This design was run with modified .lib files in place of the original ASAP7 PDK's. Gate delays, capacitances and power were changed (see the excerpt below), so these are not the results of the original ASAP7. The PDK's .lef, .gds and wire RC files are unchanged.

===== src/rtl/seven_seg_scan_driver_pkg.sv =====
`default_nettype none
// ============================================================================
// Module   : seven_seg_scan_driver_pkg
// Purpose  : Shared definitions for seven-segment display blocks. It holds the
//            segment bus width and the hex-to-segment table. Patterns are
//            active-high (1 = lit). Bit order is {a,b,c,d,e,f,g}, with seg[6]=a
//            and seg[0]=g.
// Ports    : none (package)
// Revision : 1.0 - initial release
// ============================================================================
package seven_seg_scan_driver_pkg;

  localparam int SEG_W = 7;

  // Active-high lit pattern for one hex nibble, bit order a..g (MSB = a).
  function automatic logic [SEG_W-1:0] hex_to_seg(input logic [3:0] hex);
    logic [SEG_W-1:0] pat;
    case (hex)
      4'h0:    pat = 7'b1111110;
      4'h1:    pat = 7'b0110000;
      4'h2:    pat = 7'b1101101;
      4'h3:    pat = 7'b1111001;
      4'h4:    pat = 7'b0110011;
      4'h5:    pat = 7'b1011011;
      4'h6:    pat = 7'b1011111;
      4'h7:    pat = 7'b1110000;
      4'h8:    pat = 7'b1111111;
      4'h9:    pat = 7'b1111011;
      4'hA:    pat = 7'b1110111;
      4'hB:    pat = 7'b0011111;
      4'hC:    pat = 7'b1001110;
      4'hD:    pat = 7'b0111101;
      4'hE:    pat = 7'b1001111;
      default: pat = 7'b1000111;
    endcase
    return pat;
  endfunction

endpackage
`default_nettype wire


===== src/rtl/seven_seg_scan_driver_if.sv =====
`default_nettype none
// ============================================================================
// Module   : seven_seg_scan_driver_if
// Purpose  : Bundles the image-load side and the display pin side of the scan
//            driver.
//            Image-load signals:
//              load                capture strobe
//              data_in[4*DIGITS]   hex nibbles, digit 0 is rightmost
//              dp_in / blank_in / blink_in [DIGITS]  per-digit attributes
//            Display pin signals:
//              seg[7]              {a..g} cathodes
//              dp                  decimal point
//              an[DIGITS]          digit enables
//              frame_tick          image commit pulse
//            Modports:
//              master              user logic (drives the image inputs)
//              slave               driver (drives the display pins)
// Revision : 1.0 - initial release
// ============================================================================
interface seven_seg_scan_driver_if #(
  parameter int DIGITS = 4
);
  import seven_seg_scan_driver_pkg::*;

  logic                  load;
  logic [4*DIGITS-1:0]   data_in;
  logic [DIGITS-1:0]     dp_in;
  logic [DIGITS-1:0]     blank_in;
  logic [DIGITS-1:0]     blink_in;
  logic [SEG_W-1:0]      seg;
  logic                  dp;
  logic [DIGITS-1:0]     an;
  logic                  frame_tick;

  modport master (
    output load, data_in, dp_in, blank_in, blink_in,
    input  seg, dp, an, frame_tick
  );

  modport slave (
    input  load, data_in, dp_in, blank_in, blink_in,
    output seg, dp, an, frame_tick
  );

endinterface
`default_nettype wire


===== src/rtl/seven_seg_scan_driver_hex_decode.sv =====
`default_nettype none
// ============================================================================
// Module   : seven_seg_scan_driver_hex_decode
// Purpose  : Combinational hex nibble to active-high seven-segment pattern.
// Ports    : hex [3:0] in  - nibble to display
//            seg [6:0] out - lit pattern {a..g}, 1 = lit
// Revision : 1.0 - initial release
// ============================================================================
module seven_seg_scan_driver_hex_decode
  import seven_seg_scan_driver_pkg::*;
(
  input  wire  [3:0]       hex,
  output logic [SEG_W-1:0] seg
);

  always_comb begin
    seg = hex_to_seg(hex);
  end

endmodule
`default_nettype wire


===== src/rtl/seven_seg_scan_driver.sv =====
`default_nettype none
// ============================================================================
// Module   : seven_seg_scan_driver
// Purpose  : Time-multiplexed N-digit hex seven-segment scan driver.
//            - Double-buffered digit image, committed at the frame boundary.
//            - Per-digit blank, blink and decimal point.
//            - Anti-ghosting guard at the start of each slot.
//            - Registered pin outputs.
// Ports    : clk  in - system clock
//            rst  in - asynchronous active-high reset
//            bus  slave modport:
//                   load, data_in, dp_in, blank_in, blink_in  in
//                   seg, dp, an, frame_tick                   out
// Revision : 1.0 - initial release
// ============================================================================
module seven_seg_scan_driver
  import seven_seg_scan_driver_pkg::*;
#(
  parameter int DIGITS         = 4,
  parameter int REFRESH_DIV    = 100000,
  parameter int GUARD          = 16,
  parameter int BLINK_FRAMES   = 64,
  parameter int SEG_ACTIVE_LOW = 1,
  parameter int AN_ACTIVE_LOW  = 1
) (
  input wire                    clk,
  input wire                    rst,
  seven_seg_scan_driver_if.slave bus
);

  localparam int CNT_W = $clog2(REFRESH_DIV);
  localparam int IDX_W = (DIGITS > 1) ? $clog2(DIGITS) : 1;
  localparam int FRM_W = (BLINK_FRAMES > 1) ? $clog2(BLINK_FRAMES) : 1;

  localparam logic [CNT_W-1:0]  CNT_LAST = CNT_W'(REFRESH_DIV - 1);
  localparam logic [IDX_W-1:0]  IDX_LAST = IDX_W'(DIGITS - 1);
  localparam logic [FRM_W-1:0]  FRM_LAST = FRM_W'(BLINK_FRAMES - 1);

  localparam logic [DIGITS-1:0] AN_IDLE  = (AN_ACTIVE_LOW != 0) ? '1 : '0;
  localparam logic [SEG_W-1:0]  SEG_IDLE = (SEG_ACTIVE_LOW != 0) ? '1 : '0;
  localparam logic              DP_IDLE  = (SEG_ACTIVE_LOW != 0);

  // Scan and blink timing state
  logic [CNT_W-1:0]           cnt_q, cnt_d;
  logic [IDX_W-1:0]           idx_q, idx_d;
  logic [FRM_W-1:0]           frm_q, frm_d;
  logic                       phase_q, phase_d;   // 1 = blink-on phase

  // Pending and displayed images
  logic [DIGITS-1:0][3:0]     pend_data_q, pend_data_d, disp_data_q, disp_data_d;
  logic [DIGITS-1:0]          pend_dp_q, pend_dp_d, disp_dp_q, disp_dp_d;
  logic [DIGITS-1:0]          pend_blank_q, pend_blank_d, disp_blank_q, disp_blank_d;
  logic [DIGITS-1:0]          pend_blink_q, pend_blink_d, disp_blink_q, disp_blink_d;

  // Registered pins
  logic [DIGITS-1:0]          an_q, an_d;
  logic [SEG_W-1:0]           seg_q, seg_d;
  logic                       dp_q, dp_d;
  logic                       frame_tick_q, frame_tick_d;

  logic                       guard_ok;
  logic [SEG_W-1:0]           dec_seg;

  generate
    if (GUARD == 0) begin : g_no_guard
      assign guard_ok = 1'b1;
    end else begin : g_guard
      assign guard_ok = (cnt_q >= CNT_W'(GUARD));
    end
  endgenerate

  seven_seg_scan_driver_hex_decode u_hex_decode (
    .hex (disp_data_q[idx_q]),
    .seg (dec_seg)
  );

  always_comb begin
    logic                   last_cnt;
    logic                   boundary;
    logic                   digit_on;
    logic [DIGITS-1:0]      an_onehot;
    logic [SEG_W-1:0]       seg_raw;
    logic                   dp_raw;

    last_cnt = (cnt_q == CNT_LAST);
    boundary = last_cnt && (idx_q == IDX_LAST);

    cnt_d = last_cnt ? '0 : cnt_q + 1'b1;
    idx_d = idx_q;
    if (last_cnt) begin
      idx_d = (idx_q == IDX_LAST) ? '0 : idx_q + 1'b1;
    end

    frm_d   = frm_q;
    phase_d = phase_q;
    if (boundary) begin
      if (frm_q == FRM_LAST) begin
        frm_d   = '0;
        phase_d = ~phase_q;
      end else begin
        frm_d = frm_q + 1'b1;
      end
    end

    // The display takes the post-load pending value. A load on the boundary
    // cycle therefore lands in the very next frame.
    pend_data_d  = bus.load ? bus.data_in  : pend_data_q;
    pend_dp_d    = bus.load ? bus.dp_in    : pend_dp_q;
    pend_blank_d = bus.load ? bus.blank_in : pend_blank_q;
    pend_blink_d = bus.load ? bus.blink_in : pend_blink_q;

    disp_data_d  = boundary ? pend_data_d  : disp_data_q;
    disp_dp_d    = boundary ? pend_dp_d    : disp_dp_q;
    disp_blank_d = boundary ? pend_blank_d : disp_blank_q;
    disp_blink_d = boundary ? pend_blink_d : disp_blink_q;

    // The guard keeps all anodes dark across the idx change. At most one
    // anode is ever enabled.
    digit_on = guard_ok && !disp_blank_q[idx_q] &&
               !(!phase_q && disp_blink_q[idx_q]);

    an_onehot = '0;
    if (digit_on) begin
      an_onehot[idx_q] = 1'b1;
    end
    seg_raw = digit_on ? dec_seg : '0;
    dp_raw  = digit_on && disp_dp_q[idx_q];

    an_d         = (AN_ACTIVE_LOW != 0)  ? ~an_onehot : an_onehot;
    seg_d        = (SEG_ACTIVE_LOW != 0) ? ~seg_raw   : seg_raw;
    dp_d         = (SEG_ACTIVE_LOW != 0) ? ~dp_raw    : dp_raw;
    frame_tick_d = boundary;
  end

  always_ff @(posedge clk or posedge rst) begin
    if (rst) begin
      cnt_q        <= '0;
      idx_q        <= '0;
      frm_q        <= '0;
      phase_q      <= 1'b1;
      pend_data_q  <= '0;
      pend_dp_q    <= '0;
      pend_blank_q <= '1;
      pend_blink_q <= '0;
      disp_data_q  <= '0;
      disp_dp_q    <= '0;
      disp_blank_q <= '1;
      disp_blink_q <= '0;
      an_q         <= AN_IDLE;
      seg_q        <= SEG_IDLE;
      dp_q         <= DP_IDLE;
      frame_tick_q <= 1'b0;
    end else begin
      cnt_q        <= cnt_d;
      idx_q        <= idx_d;
      frm_q        <= frm_d;
      phase_q      <= phase_d;
      pend_data_q  <= pend_data_d;
      pend_dp_q    <= pend_dp_d;
      pend_blank_q <= pend_blank_d;
      pend_blink_q <= pend_blink_d;
      disp_data_q  <= disp_data_d;
      disp_dp_q    <= disp_dp_d;
      disp_blank_q <= disp_blank_d;
      disp_blink_q <= disp_blink_d;
      an_q         <= an_d;
      seg_q        <= seg_d;
      dp_q         <= dp_d;
      frame_tick_q <= frame_tick_d;
    end
  end

  assign bus.an         = an_q;
  assign bus.seg        = seg_q;
  assign bus.dp         = dp_q;
  assign bus.frame_tick = frame_tick_q;

endmodule
`default_nettype wire

===== src/flat_wrapper.sv =====
// flat-port wrapper written by rule: the top's interface ports become plain ports
module seven_seg_scan_driver_flat import seven_seg_scan_driver_pkg::*;
#(
  parameter int DIGITS         = 4,
  parameter int REFRESH_DIV    = 100000,
  parameter int GUARD          = 16,
  parameter int BLINK_FRAMES   = 64,
  parameter int SEG_ACTIVE_LOW = 1,
  parameter int AN_ACTIVE_LOW  = 1
)
  (clk, rst, bus_load, bus_data_in, bus_dp_in, bus_blank_in, bus_blink_in, bus_seg, bus_dp, bus_an, bus_frame_tick);
  seven_seg_scan_driver_if #(.DIGITS(DIGITS)) bus_i ();
  input wire clk;
  input wire rst;
  input wire logic [$bits(bus_i.load)-1:0] bus_load;
  input wire logic [$bits(bus_i.data_in)-1:0] bus_data_in;
  input wire logic [$bits(bus_i.dp_in)-1:0] bus_dp_in;
  input wire logic [$bits(bus_i.blank_in)-1:0] bus_blank_in;
  input wire logic [$bits(bus_i.blink_in)-1:0] bus_blink_in;
  output wire logic [$bits(bus_i.seg)-1:0] bus_seg;
  output wire logic [$bits(bus_i.dp)-1:0] bus_dp;
  output wire logic [$bits(bus_i.an)-1:0] bus_an;
  output wire logic [$bits(bus_i.frame_tick)-1:0] bus_frame_tick;
  assign bus_i.load = bus_load;
  assign bus_i.data_in = bus_data_in;
  assign bus_i.dp_in = bus_dp_in;
  assign bus_i.blank_in = bus_blank_in;
  assign bus_i.blink_in = bus_blink_in;
  assign bus_seg = bus_i.seg;
  assign bus_dp = bus_i.dp;
  assign bus_an = bus_i.an;
  assign bus_frame_tick = bus_i.frame_tick;
  seven_seg_scan_driver #(.DIGITS(DIGITS), .REFRESH_DIV(REFRESH_DIV), .GUARD(GUARD), .BLINK_FRAMES(BLINK_FRAMES), .SEG_ACTIVE_LOW(SEG_ACTIVE_LOW), .AN_ACTIVE_LOW(AN_ACTIVE_LOW)) u_core (.clk(clk), .rst(rst), .bus(bus_i));
endmodule

===== config.mk =====
export PLATFORM = asap7
export DESIGN_NAME = seven_seg_scan_driver_flat
export DESIGN_NICKNAME = d
export VERILOG_FILES = /design/src/rtl/seven_seg_scan_driver_pkg.sv /design/src/rtl/seven_seg_scan_driver_if.sv /design/src/rtl/seven_seg_scan_driver_hex_decode.sv /design/src/rtl/seven_seg_scan_driver.sv /design/src/flat_wrapper.sv
export SDC_FILE = /design/constraint.sdc
export NUM_CORES = 1
export LEC_CHECK = 0
export BUFFER_PORTS_ARGS = -buffer_cell BUFx2_ASAP7_75t_R
export CAP_MARGIN = 5
export CORE_MARGIN = 0.5
export CORE_UTILIZATION = 35
export CORNER = TC
export CTS_CLUSTER_SIZE = 40
export DETAILED_ROUTE_END_ITERATION = 12
export PLACE_DENSITY_LB_ADDON = 0.15
export SYNTH_ARGS = -nofsm -noshare
export SYNTH_HDL_FRONTEND = slang
export SYNTH_HIERARCHICAL = 1
export SYNTH_MINIMUM_KEEP_SIZE = 0
export SYNTH_SLANG_ARGS = --single-unit
export TC_NLDM_LIB_FILES = /design/modified/asap7sc7p5t_AO_RVT_TT_nldm_211120.lib /design/modified/asap7sc7p5t_INVBUF_RVT_TT_nldm_220122.lib /design/modified/asap7sc7p5t_OA_RVT_TT_nldm_211120.lib /design/modified/asap7sc7p5t_SIMPLE_RVT_TT_nldm_211120.lib /design/modified/asap7sc7p5t_SEQ_RVT_TT_nldm_220123.lib

===== constraint.sdc =====
# times in ps, capacitances in fF
create_clock -name clk -period 690 [get_ports clk]
set_input_delay 138 -clock clk [delete_from_list [all_inputs] [get_ports clk]]
set_output_delay 138 -clock clk [all_outputs]
set_load 3 [all_outputs]

===== asap7_excerpts/config.mk =====
# Excerpt of asap7/config.mk
# A value set with ?= is a default, which the design's own settings replace.
export DONT_USE_CELLS          = *x1p*_ASAP7* *xp*_ASAP7*
export DONT_USE_CELLS          += SDF* ICG*
export MIN_ROUTING_LAYER       ?= M2
export MIN_CLK_ROUTING_LAYER   ?= M4
export MAX_ROUTING_LAYER       ?= M7

===== asap7_excerpts/tech.lef =====
# Excerpt of asap7/lef/asap7_tech_1x_201209.lef
LAYER M2
  TYPE ROUTING ;
  DIRECTION HORIZONTAL ;
  WIDTH 0.018 ;
  PITCH 0.045 0.036 ;
END M2
LAYER M3
  TYPE ROUTING ;
  DIRECTION VERTICAL ;
  PITCH 0.036 ;
  WIDTH 0.018 ;
END M3
LAYER M4
  TYPE ROUTING ;
  DIRECTION HORIZONTAL ;
  PITCH 0.048 ;
  WIDTH 0.024 ;
END M4
LAYER M5
  TYPE ROUTING ;
  DIRECTION VERTICAL ;
  PITCH 0.048 ;
  WIDTH 0.024 ;
END M5
LAYER M6
  TYPE ROUTING ;
  DIRECTION HORIZONTAL ;
  PITCH 0.064 ;
  WIDTH 0.032 ;
END M6
LAYER M7
  TYPE ROUTING ;
  DIRECTION VERTICAL ;
  PITCH 0.064 ;
  WIDTH 0.032 ;
  TYPE ROUTING ;
  DIRECTION VERTICAL ;
END M7
# Excerpt of asap7/lef/asap7sc7p5t_28_R_1x_220121a.lef
SITE asap7sc7p5t
  CLASS CORE ;
  SIZE 0.054 BY 0.270 ;
END asap7sc7p5t

===== asap7_excerpts/setRC.tcl =====
# Excerpt of asap7/setRC.tcl
# Resistance in kohm and capacitance in fF, per um of wire. Final timing uses extracted values instead.
set_layer_rc -layer M2 -resistance 4.62311E-02 -capacitance 1.84542E-01
set_layer_rc -layer M3 -resistance 3.63251E-02 -capacitance 1.53955E-01
set_layer_rc -layer M4 -resistance 2.03083E-02 -capacitance 1.89434E-01
set_layer_rc -layer M5 -resistance 1.93005E-02 -capacitance 1.71593E-01
set_layer_rc -layer M6 -resistance 1.18619E-02 -capacitance 1.76146E-01
set_layer_rc -layer M7 -resistance 1.25311E-02 -capacitance 1.47030E-01
set_wire_rc -signal -resistance 3.23151E-02 -capacitance 1.73323E-01
set_wire_rc -clock -resistance 5.13971E-02 -capacitance 1.44549E-01

===== asap7_excerpts/modified/cells.lib =====
/* Modified .lib (not the original ASAP7 values) */
/* Excerpt of the modified library that the flow read. Cells: for some kinds of gate, the type with
   the most total area after synthesis of run 1. It also covers part of the worst setup path after
   synthesis of run 1. Some of that path's arcs have their delay table, with only the index points
   near the path's slews and loads. Of an arc's conditions, only those that set its delay on the
   path are kept. The other tables are samples, cut to their first index points. Units and nominal
   conditions, the same in each file, are given once. Everything else is left out. */
/* /design/modified/asap7sc7p5t_AO_RVT_TT_nldm_211120.lib (modified) */
library (asap7sc7p5t_AO_RVT_TT_nldm_211120) {
  delay_model : table_lookup;
  capacitive_load_unit (1,ff);
  leakage_power_unit : "1pW";
  time_unit : "1ps";
  voltage_unit : "1V";
  nom_voltage : 0.7;
  lu_table_template (delay_template_7x7_x1) {
    variable_1 : input_net_transition;
    variable_2 : total_output_net_capacitance;
  }
  power_lut_template (power_template_7x7_x1) {
    variable_1 : input_transition_time;
    variable_2 : total_output_net_capacitance;
  }
  cell (AO21x1_ASAP7_75t_R) {
    area : 0.08748;
    pin (Y) {
      direction : output;
      function : "(A1 * A2) + (B)";
      timing () {
        related_pin : "B";
        timing_sense : positive_unate;
        timing_type : combinational;
        when : "(!A1 * A2)";
        cell_fall (delay_template_7x7_x1) {
          index_1 ("10, 20");
          index_2 ("2.88, 5.76");
          values ( \
            "19.439, 25.6327", \
            "21.0693, 27.2676" \
          );
        }
      }
    }
    pin (A1) {
      direction : input;
      capacitance : 0.556025;
    }
    pin (A2) {
      direction : input;
      capacitance : 0.57002;
    }
    pin (B) {
      direction : input;
      capacitance : 0.570737;
    }
  }
  cell (AO31x2_ASAP7_75t_R) {
    area : 0.23328;
    leakage_power () {
      value : 257.988;
    }
    pin (Y) {
      direction : output;
      function : "(A1 * A2 * A3) + (B)";
      internal_power () {
        related_pin : "B";
        when : "(!A1 * !A2 * !A3)";
        rise_power (power_template_7x7_x1) {
          index_1 ("5, 10, 20");
          index_2 ("1.44, 2.88");
          values ( \
            "0.141579, 0.149898", \
            "0.132748, 0.140549", \
            "0.122975, 0.128214" \
          );
        }
      }
    }
    pin (A1) {
      direction : input;
      capacitance : 1.10756;
    }
    pin (A2) {
      direction : input;
      capacitance : 1.03094;
    }
    pin (A3) {
      direction : input;
      capacitance : 1.02065;
    }
    pin (B) {
      direction : input;
      capacitance : 0.911775;
    }
  }
}
/* /design/modified/asap7sc7p5t_INVBUF_RVT_TT_nldm_220122.lib (modified) */
library (asap7sc7p5t_INVBUF_RVT_TT_nldm_211120) {
  lu_table_template (delay_template_7x7_x1) {
    variable_1 : input_net_transition;
    variable_2 : total_output_net_capacitance;
  }
  cell (BUFx2_ASAP7_75t_R) {
    area : 0.0729;
    leakage_power () {
      value : 81.8556;
    }
    pin (Y) {
      direction : output;
      function : "A";
      timing () {
        related_pin : "A";
        timing_sense : positive_unate;
        timing_type : combinational;
        cell_fall (delay_template_7x7_x1) {
          index_1 ("10, 20, 40, 80");
          index_2 ("1.44, 2.88, 5.76, 11.52");
          values ( \
            "15.3173, 17.6508, 21.651, 29.0068", \
            "18.1141, 20.3825, 24.3318, 31.7651", \
            "23.0062, 25.4004, 29.4163, 36.8018", \
            "29.7545, 32.334, 36.5566, 44.0218" \
          );
        }
      }
    }
    pin (A) {
      direction : input;
      capacitance : 0.507565;
    }
  }
  cell (INVx1_ASAP7_75t_R) {
    area : 0.04374;
    leakage_power () {
      value : 50.1356;
    }
    pin (Y) {
      direction : output;
      function : "!A";
      timing () {
        related_pin : "A";
        timing_sense : negative_unate;
        timing_type : combinational;
        cell_rise (delay_template_7x7_x1) {
          index_1 ("10, 20, 40");
          index_2 ("0.72, 1.44, 2.88");
          values ( \
            "9.65629, 12.8936, 19.2173", \
            "12.8685, 16.9481, 23.4927", \
            "17.4158, 22.9754, 31.3421" \
          );
        }
      }
    }
    pin (A) {
      direction : input;
      capacitance : 0.781109;
    }
  }
}
/* /design/modified/asap7sc7p5t_OA_RVT_TT_nldm_211120.lib (modified) */
library (asap7sc7p5t_OA_RVT_TT_nldm_211120) {
  lu_table_template (delay_template_7x7_x1) {
    variable_1 : input_net_transition;
    variable_2 : total_output_net_capacitance;
  }
  power_lut_template (power_template_7x7_x1) {
    variable_1 : input_transition_time;
    variable_2 : total_output_net_capacitance;
  }
  cell (OA211x2_ASAP7_75t_R) {
    area : 0.11664;
    pin (Y) {
      direction : output;
      function : "(A1 * B * C) + (A2 * B * C)";
      timing () {
        related_pin : "B";
        timing_sense : positive_unate;
        timing_type : combinational;
        when : "(A1 * A2 * C)";
        cell_fall (delay_template_7x7_x1) {
          index_1 ("5, 10");
          index_2 ("1.44, 2.88");
          values ( \
            "28.7738, 32.0613", \
            "30.205, 33.52" \
          );
        }
      }
    }
    pin (A1) {
      direction : input;
      capacitance : 0.483211;
    }
    pin (A2) {
      direction : input;
      capacitance : 0.511739;
    }
    pin (B) {
      direction : input;
      capacitance : 0.389874;
    }
    pin (C) {
      direction : input;
      capacitance : 0.400409;
    }
  }
  cell (OA21x2_ASAP7_75t_R) {
    area : 0.10206;
    leakage_power () {
      value : 149.37;
    }
    pin (Y) {
      direction : output;
      function : "(A1 * B) + (A2 * B)";
      internal_power () {
        related_pin : "B";
        when : "(!A1 * A2)";
        rise_power (power_template_7x7_x1) {
          index_1 ("5, 10");
          index_2 ("1.44, 2.88");
          values ( \
            "0.199093, 0.208714", \
            "0.194849, 0.20418" \
          );
        }
      }
    }
    pin (A1) {
      direction : input;
      capacitance : 0.549137;
    }
    pin (A2) {
      direction : input;
      capacitance : 0.579042;
    }
    pin (B) {
      direction : input;
      capacitance : 0.566927;
    }
  }
}
/* /design/modified/asap7sc7p5t_SIMPLE_RVT_TT_nldm_211120.lib (modified) */
library (asap7sc7p5t_SIMPLE_RVT_TT_nldm_211120) {
  lu_table_template (delay_template_7x7_x1) {
    variable_1 : input_net_transition;
    variable_2 : total_output_net_capacitance;
  }
  cell (AND3x1_ASAP7_75t_R) {
    area : 0.08748;
    leakage_power () {
      value : 75.57;
    }
    pin (Y) {
      direction : output;
      function : "(A * B * C)";
      timing () {
        related_pin : "A";
        timing_sense : positive_unate;
        timing_type : combinational;
        cell_rise (delay_template_7x7_x1) {
          index_1 ("5, 10, 20");
          index_2 ("0.72, 1.44, 2.88");
          values ( \
            "22.9984, 26.9699, 33.7619", \
            "24.359, 28.3801, 35.0942", \
            "27.3684, 31.2739, 38.0541" \
          );
        }
      }
    }
    pin (A) {
      direction : input;
      capacitance : 0.60155;
    }
    pin (B) {
      direction : input;
      capacitance : 0.564075;
    }
    pin (C) {
      direction : input;
      capacitance : 0.563336;
    }
  }
  cell (MAJx2_ASAP7_75t_R) {
    area : 0.13122;
    leakage_power () {
      value : 153.38;
    }
    pin (Y) {
      direction : output;
      function : "(A * B) + (A * C) + (B * C)";
      timing () {
        related_pin : "A";
        timing_sense : positive_unate;
        timing_type : combinational;
        cell_rise (delay_template_7x7_x1) {
          index_1 ("5, 10, 20");
          index_2 ("1.44, 2.88, 5.76");
          values ( \
            "24.8594, 29.2706, 36.7606", \
            "26.5516, 30.9541, 38.4436", \
            "30.2623, 34.6476, 42.1362" \
          );
        }
      }
    }
    pin (A) {
      direction : input;
      capacitance : 0.597618;
    }
    pin (B) {
      direction : input;
      capacitance : 1.12771;
    }
    pin (C) {
      direction : input;
      capacitance : 0.95901;
    }
  }
  cell (NAND2x1_ASAP7_75t_R) {
    area : 0.08748;
    leakage_power () {
      value : 59.3031;
    }
    pin (Y) {
      direction : output;
      function : "(!A) + (!B)";
      timing () {
        related_pin : "A";
        timing_sense : negative_unate;
        timing_type : combinational;
        cell_rise (delay_template_7x7_x1) {
          index_1 ("5, 10, 20");
          index_2 ("0.72, 1.44, 2.88");
          values ( \
            "10.0658, 12.9411, 18.5491", \
            "11.7297, 14.6994, 20.2887", \
            "15.2782, 18.1919, 23.8505" \
          );
        }
      }
    }
    pin (A) {
      direction : input;
      capacitance : 1.16842;
    }
    pin (B) {
      direction : input;
      capacitance : 1.16859;
    }
  }
  cell (NOR2x1_ASAP7_75t_R) {
    area : 0.08748;
    leakage_power () {
      value : 76.3184;
    }
    pin (Y) {
      direction : output;
      function : "(!A * !B)";
      timing () {
        related_pin : "A";
        timing_sense : negative_unate;
        timing_type : combinational;
        cell_rise (delay_template_7x7_x1) {
          index_1 ("5, 10");
          index_2 ("0.72, 1.44");
          values ( \
            "6.93212, 9.02769", \
            "8.05518, 10.1673" \
          );
        }
      }
    }
    pin (A) {
      direction : input;
      capacitance : 1.08147;
    }
    pin (B) {
      direction : input;
      capacitance : 1.09855;
    }
  }
  cell (OR3x1_ASAP7_75t_R) {
    area : 0.08748;
    pin (Y) {
      direction : output;
      function : "(A) + (B) + (C)";
      timing () {
        related_pin : "A";
        timing_sense : positive_unate;
        timing_type : combinational;
        cell_fall (delay_template_7x7_x1) {
          index_1 ("5, 10, 20, 40");
          index_2 ("0.72, 1.44, 2.88");
          values ( \
            "24.9734, 28.4602, 34.2219", \
            "25.982, 29.4699, 35.2132", \
            "28.7662, 32.2456, 37.982", \
            "34.0743, 37.6323, 43.4307" \
          );
        }
      }
    }
    pin (A) {
      direction : input;
      capacitance : 0.490952;
    }
    pin (B) {
      direction : input;
      capacitance : 0.459041;
    }
    pin (C) {
      direction : input;
      capacitance : 0.459279;
    }
  }
  cell (OR4x1_ASAP7_75t_R) {
    area : 0.10206;
    leakage_power () {
      value : 85.2738;
    }
    pin (Y) {
      direction : output;
      function : "(A) + (B) + (C) + (D)";
    }
    pin (A) {
      direction : input;
      capacitance : 0.494825;
    }
    pin (B) {
      direction : input;
      capacitance : 0.45804;
    }
    pin (C) {
      direction : input;
      capacitance : 0.454655;
    }
    pin (D) {
      direction : input;
      capacitance : 0.470803;
    }
  }
  cell (TIEHIx1_ASAP7_75t_R) {
    area : 0.04374;
    leakage_power () {
      value : 0.824223;
    }
    pin (H) {
      direction : output;
      function : "1";
    }
  }
  cell (XOR2x2_ASAP7_75t_R) {
    area : 0.16038;
    leakage_power () {
      value : 224.937;
    }
    pin (Y) {
      direction : output;
      function : "(A * !B) + (!A * B)";
      timing () {
        related_pin : "A";
        timing_sense : positive_unate;
        timing_type : combinational;
        when : "!B";
        cell_rise (delay_template_7x7_x1) {
          index_1 ("5, 10");
          index_2 ("1.44, 2.88");
          values ( \
            "15.4542, 18.0752", \
            "16.2635, 18.8827" \
          );
        }
      }
    }
    pin (A) {
      direction : input;
      capacitance : 0.884004;
    }
    pin (B) {
      direction : input;
      capacitance : 0.93315;
    }
  }
}
/* /design/modified/asap7sc7p5t_SEQ_RVT_TT_nldm_220123.lib (modified) */
library (asap7sc7p5t_SEQ_RVT_TT_nldm_220123) {
  lu_table_template (delay_template_7x7) {
    variable_1 : input_net_transition;
    variable_2 : total_output_net_capacitance;
  }
  power_lut_template (passive_power_template_7x1) {
    variable_1 : input_transition_time;
  }
  cell (DFFASRHQNx1_ASAP7_75t_R) {
    area : 0.37908;
    leakage_power () {
      value : 184.675;
    }
    pin (QN) {
      direction : output;
      function : "IQN";
      timing () {
        related_pin : "CLK";
        timing_sense : non_unate;
        timing_type : rising_edge;
        cell_fall (delay_template_7x7) {
          index_1 ("5, 10");
          index_2 ("0.72, 1.44");
          values ( \
            "49.1773, 54.645", \
            "50.7861, 56.2664" \
          );
        }
      }
    }
    pin (CLK) {
      direction : input;
      capacitance : 0.587882;
      internal_power () {
        when : "(!D * !RESETN * !SETN * !QN)";
        rise_power (passive_power_template_7x1) {
          index_1 ("5, 10");
          values ( \
            "0.288375, 0.285237" \
          );
        }
      }
    }
    pin (D) {
      direction : input;
      capacitance : 0.713332;
    }
    pin (RESETN) {
      direction : input;
      capacitance : 0.939533;
    }
    pin (SETN) {
      direction : input;
      capacitance : 1.3709;
    }
    ff (IQN,IQNN) {
      clear : "!SETN";
      clocked_on : "CLK";
      next_state : "!D";
      preset : "!RESETN";
    }
  }
}

Results with the modified .lib:
After elaboration in Yosys (flattened, before gate mapping)
Memory sizes are Yosys's and may differ from the RTL's.
Cells that the tools add are included.
Widths: inputs -> output; s select.

cells by class
  equality and inequality tests = 3
  add/sub/neg operators = 3
  magnitude comparators = 3
  muxes and demuxes = 19
  reductions and logical operators = 10
  bitwise logic cells = 4

operators with widths
  kind                   count
  $mux 4                 5
  $add 17x1->17 const B  1
  $eq 17x17->1 const B   1
  $ge 17x5->1 const B    1
  $mux 17                1
  $mux 16                1
  $bmux 4 s2             1
  $mux 7                 1
  $not 7->7              1
  $add 6x1->6 const B    1
  $bmux 1 s2             3
  $eq 6x6->1 const B     1
  $logic_and 1x1->1      6
  $mux 6                 1
  $mux 1                 4
  $not 4->4              1
  $logic_not 1->1        3
  $lt 2x3->1 const B     1
  $add 2x1->2 const B    1
  $demux 1 s2            1
  $eq 2x2->1 const B     1
  $ge 2x1->1 const B     1
  $mux 2                 1
  $not 1->1              2
  $reduce_and 2->1       1

word-level totals
  ROM bits = 112
  memories = 1
  output and inout bits = 13
  register bits = 95

memories
  name             words  width  rd ports  clocked after Yosys merged registers in  write ports  line                             RTL
  (no name shown)  16     7      1         0                                        0            seven_seg_scan_driver_pkg.sv:18  case (hex)

Logic depth before layout (Yosys ltp)
Gate-level depths: netlist of run 1.

  depth after elaboration = 7
  gate-level depth with buffers = 13
  depth with buffers taken out = 8

By module
The synthesis of run 1 kept the hierarchy.

modules (own cells, without submodules)
  module                            cells each  sequential area each (µm²)  times used  area each (µm²)
  seven_seg_scan_driver             419         36.013                      1           68.482
  seven_seg_scan_driver_hex_decode  35          0.000                       1           3.383

Worst setup path before layout of run 1
No wires, ideal clock.

  kind = reg-to-reg
  from = register u_core.idx_q[0]
  to = register u_core.seg_q[3], in the netlist u_core/bus.seg[3]
  arrival time = 306.8 ps
  period minus slack after synthesis = 325.1 ps
  required time = 671.8 ps
  setup time = 18.2 ps
  setup slack = 364.9 ps
  cell stages (with the launch flop) = 12
  cell sequence = DFFASRHQNx1 > BUFx2 > BUFx2 > BUFx2 > BUFx2 > OA211x2 > AO21x1 > OR3x1 > OA211x2 > OR3x1 > INVx1 > OR4x1

on the way
  elaborated cells on any way between the ends = 14
  those cells by class = 7 x mux; 1 x bitwise; 5 x reduce/logical; 1 x memory

RTL lines
  element                       line                          RTL
  start: declaration            seven_seg_scan_driver.sv:45   logic [IDX_W-1:0] idx_q, idx_d;
  start signal: assignment      seven_seg_scan_driver.sv:155  idx_q <= idx_d;
  $bmux 4 s2                    seven_seg_scan_driver.sv:73   .hex (disp_data_q[idx_q]),
  $mux 4 (implied by the code)  seven_seg_scan_driver.sv:73
  $mem_v2 16x7                  --
  named net u_core.dec_seg[3]   seven_seg_scan_driver.sv:62   logic [SEG_W-1:0] dec_seg;
  $mux 7                        seven_seg_scan_driver.sv:126  seg_raw = digit_on ? dec_seg : '0;
  $not 7->7                     seven_seg_scan_driver.sv:130  seg_d = (SEG_ACTIVE_LOW != 0) ? ~seg_raw : seg_raw;
  named net u_core.seg_d[3]     seven_seg_scan_driver.sv:57   logic [SEG_W-1:0] seg_q, seg_d;
  end signal: assignment        seven_seg_scan_driver.sv:167  seg_q <= seg_d;
  end: declaration              seven_seg_scan_driver.sv:57

The timed path passes the listed nets, and every way through them passes these cells. The select of a mux whose other input is x is not followed.
A chain may end at the register's enable or synchronous reset.

Final worst setup path of run 1
  from = register u_core.cnt_q[0]
  to = register u_core/disp_data_q[10] (netlist name)

on the way
  cells in the longest elaborated chain, start to end = 2

RTL lines
  element                   line                          RTL
  start: declaration        seven_seg_scan_driver.sv:44   logic [CNT_W-1:0] cnt_q, cnt_d;
  start signal: assignment  seven_seg_scan_driver.sv:154  cnt_q <= cnt_d;
  $eq 17x17->1              seven_seg_scan_driver.sv:85   last_cnt = (cnt_q == CNT_LAST);
  $logic_and 1x1->1         seven_seg_scan_driver.sv:86   boundary = last_cnt && (idx_q == IDX_LAST);
  end signal: assignment    seven_seg_scan_driver.sv:162  disp_data_q <= disp_data_d;
  end: declaration          seven_seg_scan_driver.sv:50   logic [DIGITS-1:0][3:0] pend_data_q, pend_data_d, disp_data_q, disp_data_d;

Every way passes these cells.

Cells and area after synthesis of run 1, for the excerpt's cell types
cells by type
  cell                           count  area of all instances (µm²)
  DFFASRHQNx1                    95     36.013
  AO31x2                         29     6.765
  OA21x2                         37     3.776
  AO21x1                         32     2.799
  INVx1                          63     2.756
  NOR2x1                         30     2.624
  BUFx2                          28     2.041
  NAND2x1                        21     1.837
  OR4x1                          18     1.837
  OA211x2                        14     1.633
  XOR2x2                         8      1.283
  OR3x1                          14     1.225
  AND3x1                         10     0.875
  MAJx2                          1      0.131
  TIEHIx1                        1      0.044
  types not in the excerpt (17)  53     6.226
  all cells                      454    71.865

Slew, load and delay along the worst setup path after synthesis of run 1
No wires, ideal clock.

start of the path
  kind = reg-to-reg
  clock arrival at the launching flip-flop = 0.0 ps

arc by arc
  cell         arc      transitions  slew at the input (ps)  load (fF)  arc delay (ps)  arrival at the output (ps)
  DFFASRHQNx1  CLK->QN  rise->fall   0.0                     0.51       46.0            46.0
  BUFx2        A->Y     fall->fall   18.1                    4.40       22.0            67.9
  BUFx2        A->Y     fall->fall   14.7                    7.29       24.9            92.8
  BUFx2        A->Y     fall->fall   21.8                    9.59       29.7            122.5
  BUFx2        A->Y     fall->fall   27.5                    5.99       26.5            149.1
  OA211x2      A2->Y    fall->fall   18.7                    0.57       27.1            176.1
  AO21x1       B->Y     fall->fall   10.3                    5.13       24.3            200.5
  OR3x1        A->Y     fall->fall   24.7                    0.38       28.4            228.9
  OA211x2      B->Y     fall->fall   9.6                     0.49       27.9            256.8
  OR3x1        A->Y     fall->fall   10.1                    0.78       26.3            283.1
  INVx1        A->Y     fall->rise   12.0                    0.49       9.2             292.3
  OR4x1        A->Y     rise->rise   9.5                     0.71       14.5            306.8

at the end point
  arrival time = 306.8 ps
  required time = 671.8 ps
  setup slack = 364.9 ps

Results with the modified .lib:
==> flow_metrics.py, run 1 <==
metrics = {
    "routing": {
        "via_per_inst": 6.58,
        "vias": 4489,
        "wl_mm": 1.24,
        "drc_errors": 0,
        "firstDrtPassIters": 3,
        "first_iter_violations": 134,
        "postRouteAntennaNets": 0,
        "wl_per_cell_um": 1.82,
    },
    "sta": {
        "fin_ws_ps": 297,
        "finalCriticalPeriod_ps": 393,
        "hold_violations": 0,
        "rsz0062_at_grt": "no",
        "whs_ps": 50.5,
        "worst_pin_slew_ps": 216,
        "final-setup-viol-count": 0,
        "slew_headroom_pct": 32.6,
        "drv_slew": 0,
        "setup_tns_ps": 0,
        "clock.fmax_mhz": 2540,
        "finClkSkew_ps": 3.93,
        "final.period_utilization_pct": 57.0,
    },
    "layout": {
        "stdcell_area_um2": 81.5,
        "drive_gt1_share_pct": 30.1,
        "areaGrowthSynthToFinish_pct": 13.4,
        "nets": 606,
        "antenna_cells": 0,
    },
    "logic_synthesis": {
        "ys_types": 32,
        "ys_warn_count": 34,
        "ys_seq_area_share_pct": 50.1,
        "synth_cells": 454,
        "avgSynthCellArea_um2": 0.158,
        "synth_top_cell_by_area": "DFFASRHQNx1",
        "synthesis.area_um2": 71.9,
        "synth.top_cell.area_share_pct": 50.1,
        "synth_area_leaders": "DFFASRHQNx1 50%, AO31x2 9.4%, OA21x2 5.3%",
        "ys_seq_elements": 95,
    },
    "critical_path": {
        "cp-end-kind": "flop",
        "worstSetupPathType": "flop to flop",
        "arrival_ps": 426,
        "path_max_fanout": 29,
        "cp.required_ps": 723,
        "reg2reg_depth": 4,
        "start_kind": "flop",
        "reg2reg_from": "u_core/cnt_q[0]$_DFF_PP0_",
        "startpoint": "u_core/cnt_q[0]$_DFF_PP0_",
    },
    "clock_tree": {
        "cts.path.max_buffers": 2,
        "cts_setup_buffers": 0,
        "numClockSinks": 95,
        "cts_tree": "done",
        "holdBufCountCts": 0,
        "path_clk_slew_ps": 23,
        "numCtsBuffers": 9,
        "h-tree-depth": 3,
        "ctsResizeCount": 0,
        "insertion_delay_ps": 50,
        "ctsRootBufferMaster": "BUFx4",
    },
    "die": {
        "initial_core_util_pct": 35.9,
        "die_area_um2": 235,
        "ioPinCount": 44,
        "rows": 52,
        "die_w_um": 15.3,
        "die_h_um": 15.3,
        "core_um2": 200,
    },
    "min_path": {
        "hp-class": "flop to flop",
        "worstHoldPathCells": 1,
        "hold_start": "u_core/frm_q[4]$_DFFE_PP0P_",
    },
    "power": {
        "p_leak_uw": 0.0483,
        "vdd_ir_drop_max_v": 0.000813,
        "power_density_nw_per_um2": 2800,
    },
    "global_routing": {
        "grt_pass1_vias": 4289,
        "grt_busiest_layer": "M2",
        "grt-ovfl-total": 0,
        "use_m2_pct": 15.6,
        "grt_pass1_wl_mm": 2.00,
        "grt_max_degree": 54,
        "m4_usage_pct": 1.52,
        "grt_usage_pct": 6.75,
        "grtUsagem3_pct": 13.6,
    },
    "place": {
        "hpwlAfterDp_um": 814,
        "placed_area_um2": 80.2,
        "routabilityCongestion": 0.536,
        "place_ws_ps": 300,
        "portBuffers": 43,
    },
    "run": {
        "drv_cap": 0,
    },
    "status": {
        "status": "finished, final reports clean",
    },
}
-- synth_stat cells (all sizes together) --
| cell | number |
|---|---|
| AND2 | 6 |
| AND3 | 11 |
| AND4 | 5 |
| AND5 | 4 |
| AO21 | 32 |
| AO31 | 29 |
| AOI21 | 5 |
| BUF | 32 |
| DFFASRHQN | 95 |
| INV | 65 |
| MAJ | 1 |
| NAND2 | 21 |
| NAND3 | 3 |
| NOR2 | 30 |
| NOR3 | 2 |
| OA21 | 37 |
| OA211 | 14 |
| OAI21 | 4 |
| OR2 | 3 |
| OR3 | 14 |
| OR4 | 21 |
| OR5 | 4 |
| TIEHI | 1 |
| XNOR2 | 7 |
| XOR2 | 8 |
-- final cells by class --
cell class	instances	area, um^2
tie	95	4.16
multi-input combinational	261	30.4
clock buffer	12	1.18
timing repair buffer	48	3.63
sequential	95	36.0
clock inverter	2	0.117
inverter	65	2.93
fill	1000	119
tap	104	3.03
-- report_power, final --
part / switching, uW / internal, uW
logic: 15.4 / 7.04
clock network: 60.0 / 27.0
registers: 2.08 / 117
-- stage by stage --
step / instances / power [uW] / utilization (%)
after global placement: 668 / 145 / 40.1
after CTS: 682 / 231 / 40.7
after detailed placement: 668 / 145 / 40.1
after floorplan: 548 / 140 / -
after global routing: 682 / 236 / 40.7
final: 682 / 228 / 40.7
-- worst max-delay path, stage by stage (launching register included) --
cell and delay [ps]:
DFFASRHQNx1 72, OR5x1 60, NOR3x1 67, NAND3x1 129, OA21x2 43
-- cell families after synthesis --
kind of cell | count (synthesis) | synth area share [%]
compound gates | 121 | 22.3
xor+xnor | 15 | 3.35
fa+ha+maj | 1 | 0.183
buf+inv | 97 | 7.47
flops | 95 | 50.1
other cells | 1 | 0.0609
simple gates | 124 | 16.5
-- routing by layer --
layer	part of all wire, %	routed length, um
M7	0	0
M6	0	0
M5	2.8	35
M4	5.4	67
M3	50	615
M2	42	523
-- worst paths after layout --
path / end / slack [ps]
worst min register to register: u_core/frm_q[4]$_DFFE_PP0P_ / 51
max in group asynchronous: u_core/disp_blank_q[1]$_DFFE_PP1P_ / 444
worst min-delay path: u_core/frm_q[4]$_DFFE_PP0P_ / 51
worst max register to register: u_core/disp_data_q[10]$_DFFE_PP0P_ / 297
worst max-delay path: u_core/disp_data_q[10]$_DFFE_PP0P_ / 297
min in group asynchronous: u_core/pend_data_q[6]$_DFF_PP0_ / 118
-- cells in the final DEF (no fill, tap or decap), drive strengths merged, types with 5 or more instances in the layout --
master and count:
AND3 11, OA21 37, AO21 32, BUF 60, AO31 29, XNOR2 7
AND2 6, TIEHI 95, AOI21 5, AND4 5, OR4 21, OA211 14
NAND2 21, DFFASRHQN 95, XOR2 8, OR3 14, INV 67, NOR2 30
-- registers in the layout, indices dropped and copies added, names as in the netlist --
signal	flops
u_core/bus.dp	1
u_core/disp_blank_q	4
u_core/disp_dp_q	4
u_core/pend_blank_q	4
u_core/pend_data_q	16
u_core/phase_q	1
u_core/bus.frame_tick	1
u_core/disp_data_q	16
u_core/disp_blink_q	4
u_core/bus.an	4
u_core/pend_dp_q	4
u_core/frm_q	6
u_core/bus.seg	7
u_core/cnt_q	17
u_core/pend_blink_q	4
u_core/idx_q	2
Power figures use the tool's default switching activity.
==> run 2, diff against run 1 <==
==> constraint.sdc (replaced) <==
# times in ps, capacitances in fF
create_clock -name clk -period 350 [get_ports clk]
set_input_delay 70 -clock clk [delete_from_list [all_inputs] [get_ports clk]]
set_output_delay 70 -clock clk [all_outputs]
set_load 3 [all_outputs]
Results with the modified .lib:
==> run 2 against run 1 <==
Via count shrank 1.5%. Sequential power up 97%. Cell count grew 2.1%. Critical path depth grew 5. Clock power grew to 2.7 times the previous value. Routed wire length decreased by 0.40%. Combinational power rose by 98%. First-iteration DRC count is 13% lower. Core utilization rose by 1.1 points. Count of clock-buffer cells in the layout grew 1. Critical endpoint is now u_core/bus.seg[5]$_DFF_PP1_. Largest cell class unchanged.
==> flow_metrics.py, run 2 (same netlist as run 1, synthesis figures left out) <==
metrics = {
    "sta": {
        "slew_headroom_pct": 55.1,
        "hold_violations": 0,
        "final-setup-viol-count": 0,
        "final.period_utilization_pct": 89.1,
        "worst_pin_slew_ps": 144,
        "rsz0062_at_grt": "no",
        "clock.fmax_mhz": 3210,
        "finalCriticalPeriod_ps": 312,
        "finClkSkew_ps": 4.86,
        "setup_tns_ps": 0,
        "drv_slew": 0,
    },
    "clock_tree": {
        "numCtsBuffers": 9,
        "insertion_delay_ps": 51,
        "path_clk_slew_ps": 25,
        "cts.path.max_buffers": 2,
        "numClockSinks": 95,
        "h-tree-depth": 3,
        "cts_setup_buffers": 0,
        "ctsRootBufferMaster": "BUFx4",
        "cts_tree": "done",
        "ctsResizeCount": 0,
        "holdBufCountCts": 0,
    },
    "critical_path": {
        "arrival_ps": 347,
        "cp.required_ps": 385,
        "max_stage_delay_ps": 59,
        "r2r_slack_ps": 38,
        "start_kind": "flop",
        "crit_chain": "BUFx3, NAND2x1, OA21x2, AO21x1, INVx1, OR4x1, OA211x2, INVx1, OR4x1",
        "worstSetupPathType": "flop to flop",
        "path_max_fanout": 22,
        "cp-end-kind": "flop",
        "cp_slowest_cell": "DFFASRHQNx1",
    },
    "die": {
        "rows": 52,
        "die_h_um": 15.3,
        "die_w_um": 15.3,
        "core_um2": 200,
        "die_area_um2": 235,
        "ioPinCount": 44,
        "initial_core_util_pct": 35.9,
    },
    "layout": {
        "areaGrowthSynthToFinish_pct": 16.5,
        "drive_gt1_share_pct": 31.8,
        "largest_reg_flops": 17,
        "layout_common_cells": "95 x DFFASRHQNx1, 95 x TIEHIx1, 62 x INVx1, 43 x BUFx2, 37 x OA21x2",
        "fin_util_pct": 41.8,
        "regMostFlops": "u_core/cnt_q",
        "n_fill_cell": 996,
        "nets": 618,
        "top_regs": "u_core/cnt_q: 17 flops, u_core/disp_data_q: 16 flops, u_core/pend_data_q: 16 flops",
        "antenna_cells": 0,
    },
    "routing": {
        "firstDrtPassIters": 4,
        "vias": 4421,
        "wl_mm": 1.24,
        "drc_errors": 0,
        "wl_per_cell_um": 1.78,
        "via_per_inst": 6.35,
        "postRouteAntennaNets": 0,
        "first_iter_violations": 117,
    },
    "place": {
        "portBuffers": 43,
        "hpwlAfterDp_um": 867,
        "routabilityCongestion": 0.553,
    },
    "global_routing": {
        "grt_usage_pct": 6.84,
        "grt_pass1_wl_mm": 2.02,
        "grt_pass1_vias": 4109,
        "grt-ovfl-total": 0,
        "grt_max_degree": 38,
    },
    "status": {
        "status": "finished, final reports clean",
    },
    "run": {
        "drv_cap": 0,
    },
    "power": {
        "power_density_nw_per_um2": 6190,
        "vdd_ir_drop_max_v": 0.00199,
        "p_leak_uw": 0.0508,
    },
    "min_path": {
        "hp-class": "input pin to flop",
    },
}
## run 2: changes by cell type in the layout (fill, tap and decap cells not counted), sizes merged
cell / delta
INV: +1
BUF: +13
## run 2: layout make-up
type                       instances  area, um^2  share of cell area, %
clock buffer                      13        2.08                   2.49
clock inverter                     3       0.248                  0.296
inverter                          65        2.93                   3.50
multi-input combinational        261        30.4                   36.4
sequential                        95        36.0                   43.0
tap                              104        3.03                   3.62
tie                               95        4.16                   4.96
timing repair buffer              60        4.80                   5.73
## run 2: worst paths after layout
check / startpoint / depth (start not counted) / end
max in group asynchronous: rst / 3 / u_core/disp_data_q[4]$_DFFE_PP0P_
setup reg to reg: u_core/idx_q[0]$_DFFE_PP0P_ / 9 / u_core/bus.seg[5]$_DFF_PP1_
hold reg to reg: u_core/frm_q[4]$_DFFE_PP0P_ / 1 / u_core/frm_q[4]$_DFFE_PP0P_
hold / removal: bus_data_in[3] / 2 / u_core/pend_data_q[3]$_DFF_PP0_
min in group asynchronous: rst / 2 / u_core/pend_dp_q[3]$_DFF_PP0_
setup / recovery: u_core/idx_q[0]$_DFFE_PP0P_ / 9 / u_core/bus.seg[5]$_DFF_PP1_
## run 2: critical path, delay by kind of cell (launching register included)
kind	cells	cell delay [ps]
compound gates	3	81
flops	1	59
simple gates	3	74
buf+inv	3	76
## run 2: layer usage
layer	vias up	global-route usage, %	routed length (um)	part of all wire (%)
M2	2550	16.9	552	45
M4	34	1.71	54	4.4
M1	1709	-	-	-
M7	-	0	0	0
M5	0	2.40	32	2.6
M3	128	12.8	597	48
M6	0	0	0	0
## run 2: power breakdown
part	leakage [uW]	internal (uW)	switching, uW
Sequential	0.00949	230	4.06
Clock	0.00203	109	130
Combinational	0.0393	14.5	30.0
## run 2: through the flow
step           power, uW  setup WS, ps  cell area [um^2]  cells  hold WS [ps]
6_report             518          38.1              83.7    696          27.4
5_1_grt              536          28.3              83.7    696          22.7
4_1_cts              524          40.9              83.7    696          25.1
3_5_place_dp         286          45.1              81.4    680          50.6
3_3_place_gp         286          47.5              81.4    680          50.0
2_1_floorplan        276          2.98              76.0    548          48.3
==> run 3, diff against run 2 <==
--- a/config.mk
+++ b/config.mk
@@ -8,10 +8,11 @@
 export BUFFER_PORTS_ARGS = -buffer_cell BUFx2_ASAP7_75t_R
 export CAP_MARGIN = 5
 export CORE_MARGIN = 0.5
-export CORE_UTILIZATION = 35
+export CORE_UTILIZATION = 57
 export CORNER = TC
 export CTS_CLUSTER_SIZE = 40
 export DETAILED_ROUTE_END_ITERATION = 12
+export GPL_ROUTABILITY_DRIVEN = 1
 export PLACE_DENSITY_LB_ADDON = 0.15
 export SYNTH_ARGS = -nofsm -noshare
 export SYNTH_HDL_FRONTEND = slang
==> constraint.sdc (replaced) <==
# times in ps, capacitances in fF
create_clock -name clk -period 300 [get_ports clk]
set_input_delay 60 -clock clk [delete_from_list [all_inputs] [get_ports clk]]
set_output_delay 60 -clock clk [all_outputs]
set_load 3 [all_outputs]
Results with the modified .lib:
==> run 3 against run 2 <==
Sequential share of layout area about the same. Sequential power up 17%. Routed wire length down 6.0%. Via count up 1.2%. Setup slack worse by 22 ps. Critical endpoint is now u_core/disp_data_q[3]$_DFFE_PP0P_. Largest cell class unchanged.
==> flow_metrics.py, run 3 (same netlist as run 1, synthesis figures left out) <==
metrics = {
    "status": {
        "status": "finished, final reports clean",
    },
    "die": {
        "die_area_um2": 150,
        "die_h_um": 12.2,
        "rows": 41,
        "ioPinCount": 44,
        "die_w_um": 12.2,
        "initial_core_util_pct": 58.1,
        "core_um2": 124,
    },
    "sta": {
        "rsz0062_at_grt": "no",
        "drv_slew": 0,
        "final-setup-viol-count": 0,
        "fin_ws_ps": 15.6,
        "hold_violations": 0,
        "final.period_utilization_pct": 94.8,
        "setup_tns_ps": 0,
        "slew_headroom_pct": 64.0,
        "whs_ps": 19.3,
        "clock.fmax_mhz": 3520,
        "finalCriticalPeriod_ps": 284,
        "worst_pin_slew_ps": 115,
        "finClkSkew_ps": 4.03,
    },
    "critical_path": {
        "r2r_slack_ps": 16,
        "startpoint": "u_core/cnt_q[12]$_DFF_PP0_",
        "r2r_end": "u_core/disp_data_q[3]$_DFFE_PP0P_",
        "worstSetupPathType": "flop to flop",
        "start_kind": "flop",
        "cp.required_ps": 333,
        "reg2reg_depth": 5,
        "arrival_ps": 317,
        "reg2reg_from": "u_core/cnt_q[12]$_DFF_PP0_",
        "cp-end-kind": "flop",
        "path_max_fanout": 29,
    },
    "layout": {
        "largest_reg_flops": 17,
        "layout_common_cells": "95 x DFFASRHQNx1, 95 x TIEHIx1, 62 x INVx1, 43 x BUFx2, 37 x OA21x2",
        "nets": 621,
        "areaGrowthSynthToFinish_pct": 16.6,
        "n_fill_cell": 623,
        "top_regs": "u_core/cnt_q: 17 flops, u_core/disp_data_q: 16 flops, u_core/pend_data_q: 16 flops",
        "drive_gt1_share_pct": 32.3,
        "regMostFlops": "u_core/cnt_q",
        "antenna_cells": 0,
    },
    "global_routing": {
        "grt_max_degree": 33,
        "grt-ovfl-total": 0,
        "grt_pass1_wl_mm": 1.92,
        "grt_usage_pct": 10.1,
        "grt_pass1_vias": 4027,
    },
    "min_path": {
        "hold_path_end": "u_core/pend_data_q[0]$_DFF_PP0_",
        "worstHoldPathCells": 2,
        "hold_start": "bus_data_in[0]",
        "hp-class": "input pin to flop",
    },
    "routing": {
        "postRouteAntennaNets": 0,
        "wl_per_cell_um": 1.72,
        "first_iter_violations": 153,
        "wl_mm": 1.16,
        "firstDrtPassIters": 3,
        "drc_errors": 0,
        "vias": 4474,
        "via_per_inst": 6.61,
    },
    "clock_tree": {
        "cts_tree": "done",
        "ctsRootBufferMaster": "BUFx4",
        "insertion_delay_ps": 50,
        "cts.path.max_buffers": 2,
        "path_clk_slew_ps": 23,
        "ctsResizeCount": 0,
        "numClockSinks": 95,
        "holdBufCountCts": 0,
        "numCtsBuffers": 9,
        "h-tree-depth": 3,
        "cts_setup_buffers": 0,
    },
    "place": {
        "place_ws_ps": 25.1,
        "routabilityCongestion": 0.541,
        "portBuffers": 43,
        "hpwlAfterDp_um": 853,
    },
    "power": {
        "vdd_ir_drop_max_v": 0.00627,
        "p_leak_uw": 0.0516,
        "power_density_nw_per_um2": 7420,
    },
    "run": {
        "drv_cap": 0,
    },
}
-- run 3: changes by cell type in the layout (fill, tap and decap cells not counted), sizes merged --
cell | before | now
BUF | 73 | 79
INV | 68 | 65
-- run 3: where the power goes --
part	switching (uW)	internal, uW
Sequential	4.70	269
Clock	139	157
Combinational	35.2	17.0
-- run 3: area by class of cell --
class	instances	area [um^2]	area share [%]
multi-input combinational	261	30.5	36.4
sequential	95	36.0	43.0
inverter	65	2.93	3.50
tap	82	2.39	2.85
timing repair buffer	63	5.12	6.11
tie	95	4.16	4.96
clock buffer	16	2.70	3.22
-- run 3: layer usage --
metal,GRT usage (%),wire [um]
M7,0,0
M5,3.40,28
M4,2.33,94
M6,0,0
M2,24.3,450
M3,19.8,590
-- run 3: worst max-delay path: stages, from the launching register on --
cell,delay (ps)
DFFASRHQNx1,77
AND4x1,30
AND3x1,50
NAND3x1,37
BUFx3,35
OA21x2,27
-- run 3: per-stage QoR --
stage	power (uW)	instance area [um^2]	utilization (%)	instances
floorplan	322	76.1	-	548
global placement	333	81.1	65.5	661
detailed placement	334	81.1	65.5	661
CTS	625	83.8	67.7	677
global route	642	83.8	67.7	677
finish	622	83.8	67.7	677
-- run 3: worst max-delay path by stage --
stage	slack (ps)	end	cells after the start
final	16	u_core/disp_data_q[3]$_DFFE_PP0P_	5
after global routing	10	u_core/disp_data_q[3]$_DFFE_PP0P_	5
after CTS	21	u_core/disp_data_q[3]$_DFFE_PP0P_	5
after detailed placement	25	u_core/disp_data_q[13]$_DFFE_PP0P_	5
after global placement	32	u_core/bus.seg[3]$_DFF_PP1_	9
after floorplan	1	u_core/bus.seg[5]$_DFF_PP1_	13
